<file path="src/rtl/nx_axi4s_packetiser.sv">
// nx_axi4s_packetiser: buffers AXI4-stream beats and releases them only as closed, bounded packets.
// Packets close on TLAST, MAX_BEATS, idle timeout, flush or a full buffer.
module nx_axi4s_packetiser #(
    parameter int DATA_WIDTH   = 64,
    parameter int DEPTH        = 8,
    parameter int MAX_BEATS    = 16,
    parameter int IDLE_TIMEOUT = 32
) (
    input  logic                       clk_i,
    input  logic                       rst_ni,
    input  logic [DATA_WIDTH-1:0]      ib_axi4s_tdata_i,
    input  logic                       ib_axi4s_tlast_i,
    input  logic                       ib_axi4s_tvalid_i,
    output logic                       ib_axi4s_tready_o,
    input  logic                       flush_i,
    output logic [DATA_WIDTH-1:0]      ob_axi4s_tdata_o,
    output logic                       ob_axi4s_tlast_o,
    output logic                       ob_axi4s_tvalid_o,
    input  logic                       ob_axi4s_tready_i,
    output logic [$clog2(DEPTH):0]     level_o,
    output logic [15:0]                pkt_count_o
);
    localparam int AW = $clog2(DEPTH);
    localparam int PW = AW + 1;
    localparam int IW = $clog2(IDLE_TIMEOUT) + 1;

    logic [DATA_WIDTH:0]   r_mem [DEPTH];
    logic [PW-1:0]         r_wr_ptr, r_cm_ptr, r_rd_ptr, r_open_cnt;
    logic [IW-1:0]         r_idle_cnt;
    logic [DATA_WIDTH-1:0] r_data;
    logic                  r_last, r_vld;
    logic [15:0]           r_pkt;

    logic [PW-1:0] w_level;
    logic [AW-1:0] w_wa, w_wa_prev;
    logic          w_full, w_push, w_open, w_close_push, w_close_idle, w_load;

    assign w_level      = r_wr_ptr - r_rd_ptr;
    assign w_full       = w_level == PW'(DEPTH);
    assign w_push       = ib_axi4s_tvalid_i && !w_full;
    assign w_open       = r_open_cnt != '0;
    assign w_wa         = r_wr_ptr[AW-1:0];
    assign w_wa_prev    = w_wa - AW'(1);
    assign w_close_push = w_push && (ib_axi4s_tlast_i || flush_i ||
                          r_open_cnt == PW'(MAX_BEATS-1) || w_level == PW'(DEPTH-1));
    // Without a push, only an open packet can be closed, by flush or idle timeout.
    assign w_close_idle = !w_push && w_open && (flush_i || r_idle_cnt == IW'(IDLE_TIMEOUT-1));
    assign w_load       = (!r_vld || ob_axi4s_tready_i) && r_rd_ptr != r_cm_ptr;

    // The rewritten entry at wr_ptr-1 is always uncommitted, so it never races the read side.
    always_ff @(posedge clk_i) begin
        if (w_push)
            r_mem[w_wa] <= {w_close_push, ib_axi4s_tdata_i};
        else if (w_close_idle)
            r_mem[w_wa_prev][DATA_WIDTH] <= 1'b1;
    end

    always_ff @(posedge clk_i or negedge rst_ni) begin
        if (!rst_ni) begin
            r_wr_ptr   <= '0;
            r_cm_ptr   <= '0;
            r_rd_ptr   <= '0;
            r_open_cnt <= '0;
            r_idle_cnt <= '0;
            r_data     <= '0;
            r_last     <= 1'b0;
            r_vld      <= 1'b0;
            r_pkt      <= '0;
        end else begin
            if (w_push)
                r_wr_ptr <= r_wr_ptr + 1'b1;
            if (w_close_push || w_close_idle)
                r_cm_ptr <= w_push ? r_wr_ptr + 1'b1 : r_wr_ptr;
            r_open_cnt <= (w_close_push || w_close_idle) ? '0 : w_push ? r_open_cnt + 1'b1 : r_open_cnt;
            r_idle_cnt <= (w_push || w_close_idle) ? '0 : w_open ? r_idle_cnt + 1'b1 : r_idle_cnt;
            if (w_load) begin
                r_rd_ptr <= r_rd_ptr + 1'b1;
                r_vld    <= 1'b1;
                r_last   <= r_mem[r_rd_ptr[AW-1:0]][DATA_WIDTH];
                r_data   <= r_mem[r_rd_ptr[AW-1:0]][DATA_WIDTH-1:0];
            end else if (ob_axi4s_tready_i) begin
                r_vld    <= 1'b0;
            end
            if (r_vld && ob_axi4s_tready_i && r_last)
                r_pkt <= r_pkt + 1'b1;
        end
    end

    assign ib_axi4s_tready_o = !w_full;
    assign ob_axi4s_tdata_o  = r_data;
    assign ob_axi4s_tlast_o  = r_last;
    assign ob_axi4s_tvalid_o = r_vld;
    assign level_o           = w_level;
    assign pkt_count_o       = r_pkt;
endmodule

</file>
<file path="config.mk">
export PLATFORM = ihp-sg13g2
export DESIGN_NAME = nx_axi4s_packetiser
export DESIGN_NICKNAME = d
export VERILOG_FILES = /design/src/rtl/nx_axi4s_packetiser.sv
export SDC_FILE = /design/constraint.sdc
export NUM_CORES = 1
export LEC_CHECK = 0
export ABC_AREA = 1
export BUFFER_PORTS_ARGS = -buffer_cell sg13g2_buf_4
export CORE_MARGIN = 20
export CORE_UTILIZATION = 25
export DETAILED_ROUTE_END_ITERATION = 10
export PLACE_DENSITY_LB_ADDON = 0.3
export SLEW_MARGIN = 5
export SYNTH_ARGS = -nofsm -noshare
export SYNTH_HDL_FRONTEND = slang
export SYNTH_SLANG_ARGS = --single-unit
</file>
<file path="constraint.sdc">
create_clock -name clk_i -period 1.8 [get_ports clk_i]
set_clock_uncertainty 0.2 [all_clocks]
set_input_delay 0.36 -clock clk_i [delete_from_list [all_inputs] [get_ports clk_i]]
set_output_delay 0.36 -clock clk_i [all_outputs]
set_load 0.03 [all_outputs]
</file>
==> results.json, run 1 <==
{
  "drv_fanout": 1,
  "cp_max_fo": 8,
  "n_antenna_cell": 0,
  "worst_skew_pair.late_latency_ns": 0.35,
  "cts_tree": "done",
  "coreArea_um2": 211400,
  "rrSetupSlack_ns": -0.18,
  "vias": 21200,
  "worst_pin_slew_ns": 0.2816,
  "violations": "fanout limit, setup timing",
  "setup_viol": 493,
  "gr-total-overflow": 0,
  "nNetsFinal": 3975,
  "wire_per_inst_um": 29.85,
  "ys_warn_count": 1,
  "hold_viol": 0,
  "grt_pass1_vias": 22690,
  "gp_congestion": 0.4719,
  "cts_sinks": 624,
  "cts-root-buf": "buf_16",
  "critPathLaunchType": "flop",
  "hpwl_um": 87060,
  "synth_cell_types": 35,
  "cts_buffers": 95,
  "drt_iter0_markers": 660,
  "synth_area_um2": 53490,
  "p_leak_nw": 9286,
  "initial_core_util": 0.2530,
  "setup_ws_ns": -0.1833,
  "dieHeight_um": 502.6,
  "clk_pin_slew_ns": 0.03,
  "die-width_um": 502.6,
  "synth_ff_type": "dfrbpq_1",
  "avgSynthCellArea_um2": 19.10,
  "routed_via_density": 5.429,
  "min_to": "pkt_count_o[15]",
  "ys_ff_latch": 624,
  "track_usage": 0.05869,
  "hold_depth": 1,
  "drc": 0,
  "drive_gt1_frac": 0.2435,
  "htree_num_levels": 4,
  "report.final.slew_viol_count": 0,
  "dp_cells": 3721,
  "fin_cells": 3905,
  "critPathCaptureType": "flop",
  "whs_ns": 0.08385,
  "drv_cap": 0,
  "p_per_area_nw_per_um2": 890.6,
  "clock_path_buffers": 3,
  "rows": 121,
  "pre_cts_slack_ns": -0.4178,
  "antenna_found_initial": 0,
  "fmax_ghz": 0.5042,
  "num-fill-cells": 13210,
  "min_path_type": "reg -> reg",
  "finalCritPeriodShare": 1.102,
  "ant_nets": 0,
  "grt_pass1_wl_um": 170600,
  "r2r-start": "r_wr_ptr[2]",
  "ios": 157,
  "holdCritStartpoint": "pkt_count_o[15]",
  "max-slew-margin-rel": 0.8877,
  "ir_worst_vdd_uv": 23910,
  "die_area_um2": 252600,
  "post-route-min-period_ns": 1.983,
  "required_ns": 1.83,
  "status": "finished, violations left",
  "nWellTaps": 0,
  "grt_max_degree": 17,
  "rr_worst_depth": 16,
  "syn2layout_area_growth_pct": 37.05,
  "synth_cells": 2800,
  "rr_endpoint": "r_mem[7][12]",
  "routed_wl_um": 116600,
  "crit_type": "reg -> reg",
  "rsz0062_at_grt": "true",
  "io_buffers": 156,
  "firstDrtPassIters": 4,
  "ys_seq_area_frac": 0.5715,
  "worstPathArrival_ns": 2.01
}
## cell type report
type	count	area [um2]	area share
clock buffers	97	4400	0.06002
inverters	278	1562	0.02131
repair buffers	755	14260	0.1946
flip-flops and latches	624	30580	0.4172
tie cells	520	3774	0.05148
multi-input cells	1631	18730	0.2554
## cell usage after synthesis, types with 6 or more instances
| cell | count | area [um2] |
|---|---|---|
| buf_1 | 127 | 921.7 |
| xor2_1 | 8 | 116.1 |
| nor2_1 | 36 | 261.3 |
| a22oi_1 | 53 | 575.0 |
| a21oi_1 | 163 | 1479 |
| o21ai_1 | 412 | 3738 |
| mux2_1 | 317 | 5752 |
| buf_4 | 17 | 246.8 |
| a21o_1 | 21 | 266.7 |
| nor2b_1 | 70 | 635.0 |
| inv_1 | 271 | 1475 |
| buf_2 | 82 | 743.9 |
| xnor2_1 | 22 | 319.3 |
| nor2_2 | 6 | 65.32 |
| nand2_1 | 202 | 1466 |
| buf_16 | 12 | 544.3 |
| dfrbpq_1 | 624 | 30570 |
| a221oi_1 | 59 | 856.4 |
| nand2_2 | 125 | 1361 |
| buf_8 | 28 | 660.4 |
| nor3_1 | 34 | 308.4 |
| nand4_1 | 10 | 108.9 |
| nand3_1 | 69 | 626.0 |
## per-layer routing
metal	GRT usage	routed length [um]
Metal5	0	0
Metal4	0.0001963	1111
Metal3	0.1029	54880
Metal2	0.1343	60570
## critical path: stages, from the launching register on
cell	delay, ns
dfrbpq_2	0.20
xnor2_1	0.11
nor2b_2	0.16
nor2b_2	0.04
nor2b_1	0.09
nor2_2	0.07
nand2_2	0.05
nand2_2	0.09
nor2_2	0.09
buf_2	0.10
nand2_2	0.08
nor2_2	0.10
buf_8	0.11
buf_16	0.09
buf_8	0.08
buf_16	0.06
mux2_1	0.15
## placed cells by master, fill, tap and decap left out, types with 36 or more instances in the layout
cell type    n
nand3_1     69
mux2_1     317
nand2_2    198
nor2b_2     36
buf_1      168
a21oi_1    163
a221oi_1    59
tiehi      520
nor2b_1     37
dfrbpq_1   617
buf_8      186
nand2_1    129
buf_16     204
a22oi_1     53
buf_2       90
buf_4      189
inv_1      267
o21ai_1    412
## timing repair
action | in CTS | in global routing
setup endpoints to repair | 586 | 604
hold buffers | 15 | 0
gates resized for setup | 131 | 319
setup buffers | 30 | 62
pin swaps | 13 | 32
hold endpoints to repair | 15 | 0
## through the flow
| step | area, um2 | power [mW] | util | TNS (ns) |
|---|---|---|---|---|
| final | 73310 | 65.29 | 0.3467 | -47.08 |
| after CTS | 69940 | 63.97 | 0.3308 | -26.34 |
| after detailed placement | 64100 | 50.81 | 0.3032 | -88.83 |
| after global routing | 73310 | 68.75 | 0.3467 | -108.39 |
| after global placement | 64090 | 50.59 | 0.3031 | -82.34 |
| after floorplan | 58280 | 42.27 | - | -100.22 |
## flip-flops by register name (all words and copies together), names as in the netlist
name	cells
ob_axi4s_tdata_o	64
ob_axi4s_tlast_o	1
ob_axi4s_tvalid_o	1
pkt_count_o	16
r_cm_ptr	4
r_idle_cnt	6
r_mem	520
r_open_cnt	4
r_rd_ptr	4
r_wr_ptr	4
## worst max-delay path by stage
stage	from	to	slack (ns)	cells past startpoint
floorplan	r_wr_ptr[1]	r_mem[1][8]	-0.32	18
global placement	r_wr_ptr[0]	r_mem[4][14]	-0.42	11
detailed placement	r_wr_ptr[0]	r_mem[4][15]	-0.42	11
CTS	r_wr_ptr[0]	r_mem[5][48]	-0.13	17
global route	r_wr_ptr[2]	r_mem[1][23]	-0.30	16
finish	r_wr_ptr[2]	r_mem[7][12]	-0.18	16
## logic make-up (layout without fill, tap and decap cells)
| group | Yosys count | in the layout | synth area share |
|---|---|---|---|
| multiplexers | 317 | 317 | 0.1075 |
| AND/OR/NAND/NOR | 573 | 573 | 0.09535 |
| XOR/XNOR | 30 | 30 | 0.008141 |
| AO/OA/AOI/OAI | 711 | 711 | 0.1301 |
| flip-flops | 624 | 624 | 0.5715 |
| buffers and inverters | 544 | 1130 | 0.08728 |
| other | 1 | 520 | 0.0001357 |
## power breakdown
| part | internal, mW | switching (mW) |
|---|---|---|
| Clock | 7.83 | 4.27 |
| Sequential | 28.1 | 1.90 |
| Combinational | 12.0 | 11.2 |
| Total | 47.9 | 17.4 |
No activity file was read; power rests on OpenSTA's default activity.
==> run 2: changes to the inputs <==
--- a/config.mk
+++ b/config.mk
@@ -5,12 +5,12 @@
 export SDC_FILE = /design/constraint.sdc
 export NUM_CORES = 1
 export LEC_CHECK = 0
-export ABC_AREA = 1
 export BUFFER_PORTS_ARGS = -buffer_cell sg13g2_buf_4
 export CORE_MARGIN = 20
 export CORE_UTILIZATION = 25
 export DETAILED_ROUTE_END_ITERATION = 10
 export PLACE_DENSITY_LB_ADDON = 0.3
+export REMOVE_ABC_BUFFERS = 1
 export SLEW_MARGIN = 5
 export SYNTH_ARGS = -nofsm -noshare
 export SYNTH_HDL_FRONTEND = slang
==> results.json, run 2 <==
{
  "power.internal_mw": 48.54,
  "synth_cell_types": 38,
  "largest_register": "r_mem",
  "antenna_found_initial": 0,
  "setup_viol": 453,
  "violations": "fanout limit, setup timing",
  "yosysMostFrequentCell": "dfrbpq_1",
  "worst_skew_pair.late_latency_ns": 0.37,
  "p_sw_frac": 0.2343,
  "initial_core_util": 0.2516,
  "drv_fanout": 1,
  "die_area_um2": 253900,
  "clk_pin_slew_ns": 0.03,
  "largest_reg_flops": 520,
  "clock_path_buffers": 3,
  "cp.buffers_inverters": 8,
  "avgSynthCellArea_um2": 24.01,
  "cp_max_fo": 8,
  "ys_seq_area_frac": 0.5683,
  "rows": 122,
  "firstDrtPassIters": 6,
  "grt_max_degree": 17,
  "p_comb_frac": 0.333,
  "setup_ws_ns": -0.1720,
  "vias": 18640,
  "crit_type": "reg -> reg",
  "syn2layout_area_growth_pct": 33.62,
  "status": "finished, violations left",
  "ys_ff_latch": 624,
  "min_path_type": "reg -> reg",
  "grt_pass1_vias": 20470,
  "fin_cells": 3338,
  "finalCritPeriodShare": 1.096,
  "io_buffers": 156,
  "synth_commonest_cells": "624 x dfrbpq_1, 399 x mux2_1, 211 x nand2_1, 145 x o21ai_1, 141 x buf_1",
  "crit_top_cell": "buf_16",
  "nWellTaps": 0,
  "ant_nets": 0,
  "n_antenna_cell": 0,
  "die-width_um": 503.9,
  "hpwl_um": 79560,
  "drc": 0,
  "cts_tree": "done",
  "worst_pin_slew_ns": 0.3102,
  "drt_iter0_markers": 568,
  "nNetsFinal": 3408,
  "cts_buffers": 95,
  "p_switching_mw": 14.85,
  "cp_slowest_cell": "dfrbpq_2",
  "pwr-share-clk": 0.191,
  "place_area_um2": 61470,
  "routed_via_density": 5.585,
  "critPathCaptureType": "flop",
  "dieHeight_um": 503.9,
  "report.final.slew_viol_count": 0,
  "fmax_ghz": 0.5071,
  "seq_power_share": 0.477,
  "drive_gt1_frac": 0.2205,
  "grt_pass1_wl_um": 156900,
  "final_area_um2": 71880,
  "ir_worst_vdd_uv": 24430,
  "synth_cells": 2240,
  "gr-total-overflow": 0,
  "final_common_cell": "dfrbpq_1",
  "rsz0062_at_grt": "true",
  "holdCritStartpoint": "r_mem[7][62]",
  "p_leak_nw": 9508,
  "max-slew-margin-rel": 0.8763,
  "track_usage": 0.05419,
  "critPathLaunchType": "flop",
  "routed_wl_um": 107600,
  "synth_ff_type": "dfrbpq_1",
  "synthTopCellsByArea": "dfrbpq_1 57%, mux2_1 13%, mux4_1 9.2%, nand2_1 2.8%, o21ai_1 2.4%",
  "dp_cells": 3051,
  "synth_area_leader_cell": "dfrbpq_1",
  "wire_per_inst_um": 32.23,
  "p_per_area_nw_per_um2": 882.1,
  "synth_area_um2": 53790,
  "hold_viol": 0,
  "crit_chain": "xnor2_1, nand4_1, buf_2, buf_1, a221oi_1, buf_2, nand2b_2, buf_8, buf_16, buf_16, buf_16, and2_2, buf_1, mux2_1",
  "gp_congestion": 0.4693,
  "required_ns": 1.86,
  "r2r-start": "r_rd_ptr[1]",
  "post-route-min-period_ns": 1.972,
  "cts_sinks": 624,
  "htree_num_levels": 4,
  "drv_cap": 0,
  "ios": 157,
  "critPathTopFamily": "buffers and inverters",
  "critPathMaxStageDelay_ns": 0.20,
  "worstPathArrival_ns": 2.03,
  "ys_warn_count": 1,
  "synth_top_cell_area_share": 0.5683,
  "cts-root-buf": "buf_16",
  "crit_start": "r_rd_ptr[1]",
  "final_cell_mix": "617 x dfrbpq_1, 520 x tiehi, 399 x mux2_1",
  "coreArea_um2": 213800
}
==> run 2: cell types whose count changed after synthesis, sizes merged, moves of 51 or more <==
cell	previous run	this run
nand2	327	211
a221oi	59	4
mux2	317	399
a22oi	53	2
nand3	69	15
inv	278	15
and2	1	71
mux4	0	130
o21ai	412	145
==> run 2: power groups by stage <==
stage	sequential, mW	clock, mW	combinational (mW)
5_1_grt	30.8	12.8	22.8
4_1_cts	30.3	12.3	20.3
6_report	30.2	12.1	21.1
3_5_place_dp	30.4	0	18.9
2_1_floorplan	30.8	0	11.9
3_3_place_gp	30.4	0	18.8
==> run 2: final timing paths <==
kind / cells after the start / end / slack (ns)
worst max-delay path: 14 / r_mem[1][44] / -0.17
worst min-delay path: 2 / r_mem[7][62] / 0.08
worst max register to register: 14 / r_mem[1][44] / -0.17
worst min register to register: 2 / r_mem[7][62] / 0.08
max in group asynchronous: 4 / ob_axi4s_tdata_o[63] / 0.35
min in group asynchronous: 2 / ob_axi4s_tlast_o / 0.46
==> run 2: worst register-to-register path, stage by stage (launching register included) <==
cell and delay, ns:
dfrbpq_2 0.20, xnor2_1 0.11, nand4_1 0.15, buf_2 0.12
buf_1 0.07, a221oi_1 0.15, buf_2 0.12, nand2b_2 0.11
buf_8 0.11, buf_16 0.08, buf_16 0.10, buf_16 0.08
and2_2 0.09, buf_1 0.07, mux2_1 0.11
==> run 2: layout make-up <==
class | count | area [um2]
tie cells | 520 | 3774
clock buffers | 97 | 4400
multi-input cells | 1354 | 19900
repair buffers | 728 | 13130
inverters | 15 | 81.65
flip-flops and latches | 624 | 30580
fillers | 13290 | 142000
==> run 2: cell families (layout without fill, tap and decap cells) <==
group	count (synthesis)	count (layout)	share of synthesized area
buffers and inverters	261	840	0.06719
XOR/XNOR	35	35	0.009444
other	1	520	0.0001349
AND/OR/NAND/NOR	497	497	0.07819
AO/OA/AOI/OAI	293	293	0.05009
multiplexers	529	529	0.2267
flip-flops	624	624	0.5683
==> run 2: timing repair <==
item	CTS	global route
pin swaps	46	45
setup buffers	62	91
hold buffers	66	0
hold endpoints to repair	333	0
setup endpoints to repair	451	561
resized for setup	219	255
==> run 2: stage by stage <==
step	total power, mW	util	TNS, ns	setup WS, ns	hold slack, ns
after floorplan	42.67	-	-3536.12	-6.939	0.05620
after global placement	49.25	0.2874	-16.38	-0.1750	0.07235
after detailed placement	49.31	0.2875	-16.75	-0.1804	0.07610
after CTS	62.90	0.3254	-20.51	-0.1436	0.04958
after global routing	66.37	0.3361	-99.38	-0.3028	0.04795
final	63.40	0.3361	-32.83	-0.1720	0.07926
==> run 2: metal layers <==
layer | track usage | part of all wire | vias up | wire length [um]
Metal5 | 0 | 0.000037 | - | 4
Metal4 | 0.0001139 | 0.0044 | 2 | 469
Metal3 | 0.09726 | 0.48 | 100 | 51510
Metal2 | 0.1212 | 0.52 | 8373 | 55610
Metal1 | - | - | 10170 | -
==> run 3: changes to the inputs <==
--- a/config.mk
+++ b/config.mk
@@ -7,7 +7,7 @@
 export LEC_CHECK = 0
 export BUFFER_PORTS_ARGS = -buffer_cell sg13g2_buf_4
 export CORE_MARGIN = 20
-export CORE_UTILIZATION = 25
+export CORE_UTILIZATION = 55
 export DETAILED_ROUTE_END_ITERATION = 10
 export PLACE_DENSITY_LB_ADDON = 0.3
 export REMOVE_ABC_BUFFERS = 1
==> results.json, run 3 (synthesis gave the netlist of run 2 again) <==
{
  "status": "finished, violations left",
  "violations": "fanout limit, setup timing",
  "num-fill-cells": 3477,
  "ios": 157,
  "ant_nets": 0,
  "worstPathArrival_ns": 1.99,
  "report.final.slew_viol_count": 0,
  "final_common_cell": "dfrbpq_1",
  "cp_max_fo": 7,
  "worst_pin_slew_ns": 0.3712,
  "fmax_ghz": 0.5057,
  "gp_congestion": 0.4972,
  "io_buffers": 156,
  "routed_via_density": 6.057,
  "critPathCaptureType": "flop",
  "firstDrtPassIters": 5,
  "finalCritPeriodShare": 1.099,
  "min_path_type": "in -> reg",
  "gr-total-overflow": 0,
  "track_usage": 0.1054,
  "cts_buffers": 95,
  "ir_worst_vdd_uv": 17990,
  "clk_pin_slew_ns": 0.03,
  "final_cell_mix": "617 x dfrbpq_1, 520 x tiehi, 399 x mux2_1",
  "cts_tree": "done",
  "htree_num_levels": 4,
  "rsz0062_at_grt": "true",
  "hpwl_um": 73660,
  "setup_ws_ns": -0.1773,
  "cp_slowest_cell": "dfrbpq_2",
  "dieHeight_um": 352.7,
  "power_mw": 64.20,
  "post-route-min-period_ns": 1.977,
  "coreArea_um2": 96860,
  "drv_fanout": 1,
  "worst_skew_pair.late_latency_ns": 0.34,
  "largest_reg_flops": 520,
  "drv_cap": 0,
  "initial_core_util": 0.5554,
  "drt_iter0_markers": 857,
  "routed_wl_um": 107400,
  "vias": 19780,
  "grt_pass1_vias": 20840,
  "die-width_um": 352.7,
  "p_leak_nw": 2332,
  "nWellTaps": 0,
  "antenna_found_initial": 0,
  "largest_register": "r_mem",
  "critPathLaunchType": "flop",
  "hold_viol": 0,
  "max-slew-margin-rel": 0.8520,
  "drc": 0,
  "fin_cells": 3266,
  "p_per_area_nw_per_um2": 891.1,
  "cts_sinks": 624,
  "critPathMaxStageDelay_ns": 0.20,
  "wire_per_inst_um": 32.89,
  "grt_pass1_wl_um": 154300,
  "dp_cells": 2997,
  "whs_ns": 0.03604,
  "cts-root-buf": "buf_16",
  "clock_path_buffers": 3,
  "fin_util": 0.7438,
  "n_antenna_cell": 0,
  "rows": 82,
  "die_area_um2": 124400,
  "setup_viol": 529,
  "grt_max_degree": 17,
  "crit_type": "reg -> reg",
  "required_ns": 1.82,
  "drive_gt1_frac": 0.2306,
  "nNetsFinal": 3336,
  "pre_cts_slack_ns": -0.1829,
  "crit_chain": "buf_8, buf_1, nand2b_2, o21ai_1, a22oi_1, buf_2, buf_8, buf_16, o21ai_1, buf_2, buf_16, buf_1, buf_8, o21ai_1, mux2_1",
  "syn2layout_area_growth_pct": 33.93
}
[run 3: final timing paths]
| path | startpoint | endpoint | slack, ns | cells after the start |
|---|---|---|---|---|
| worst max-delay path | r_rd_ptr[1] | r_mem[7][64] | -0.18 | 15 |
| worst min-delay path | ib_axi4s_tdata_i[49] | r_mem[3][49] | 0.04 | 3 |
| worst max register to register | r_rd_ptr[1] | r_mem[7][64] | -0.18 | 15 |
| worst min register to register | r_mem[7][34] | r_mem[7][34] | 0.08 | 2 |
| max in group asynchronous | rst_ni | ob_axi4s_tdata_o[19] | 0.81 | 3 |
| min in group asynchronous | rst_ni | ob_axi4s_tdata_o[34] | 0.20 | 2 |
[run 3: timing repair]
action	4_1_cts	5_1_grt
setup endpoints to repair	492	600
hold buffers	58	1
pin swaps	46	47
setup buffers	64	71
resized for setup	191	362
cloned	0	0
endpoints found under the hold margin	223	1
[run 3: worst max-delay path: cells and delay by family (launching register included)]
kind,cells,cell delay (ns)
mux,1,0.14
buf+inv,9,0.82
compound gates,4,0.36
simple gates,1,0.13
flops,1,0.20
[run 3: metrics by stage]
step,cell area [um2],setup TNS (ns)
floorplan,54030,-3536.12
global placement,60500,-8.413
detailed placement,60500,-25.50
CTS,67960,-6.905
global route,72040,-90.05
finish,72040,-58.05
[run 3: report_power, final]
group / internal, mW / switching (mW)
Clock: 7.82 / 4.09
Combinational: 13.0 / 8.68
Sequential: 27.9 / 2.66
Total: 48.8 / 15.4
[run 3: metal layers]
metal	track usage	vias to the layer above	routed length (um)
Metal1	-	10040	-
Metal2	0.2482	9382	57490
Metal3	0.1795	357	47820
Metal4	0.00003400	4	2083
Metal5	0	-	14
[run 3: area by class of cell]
cell class              count  area [um2]  share of cell area
clock buffers              97        4400             0.06108
repair buffers            656       13080              0.1815
multi-input cells        1354       20120              0.2793
flip-flops and latches    624       30580              0.4245
tie cells                 520        3774             0.05239
inverters                  15       88.91            0.001234
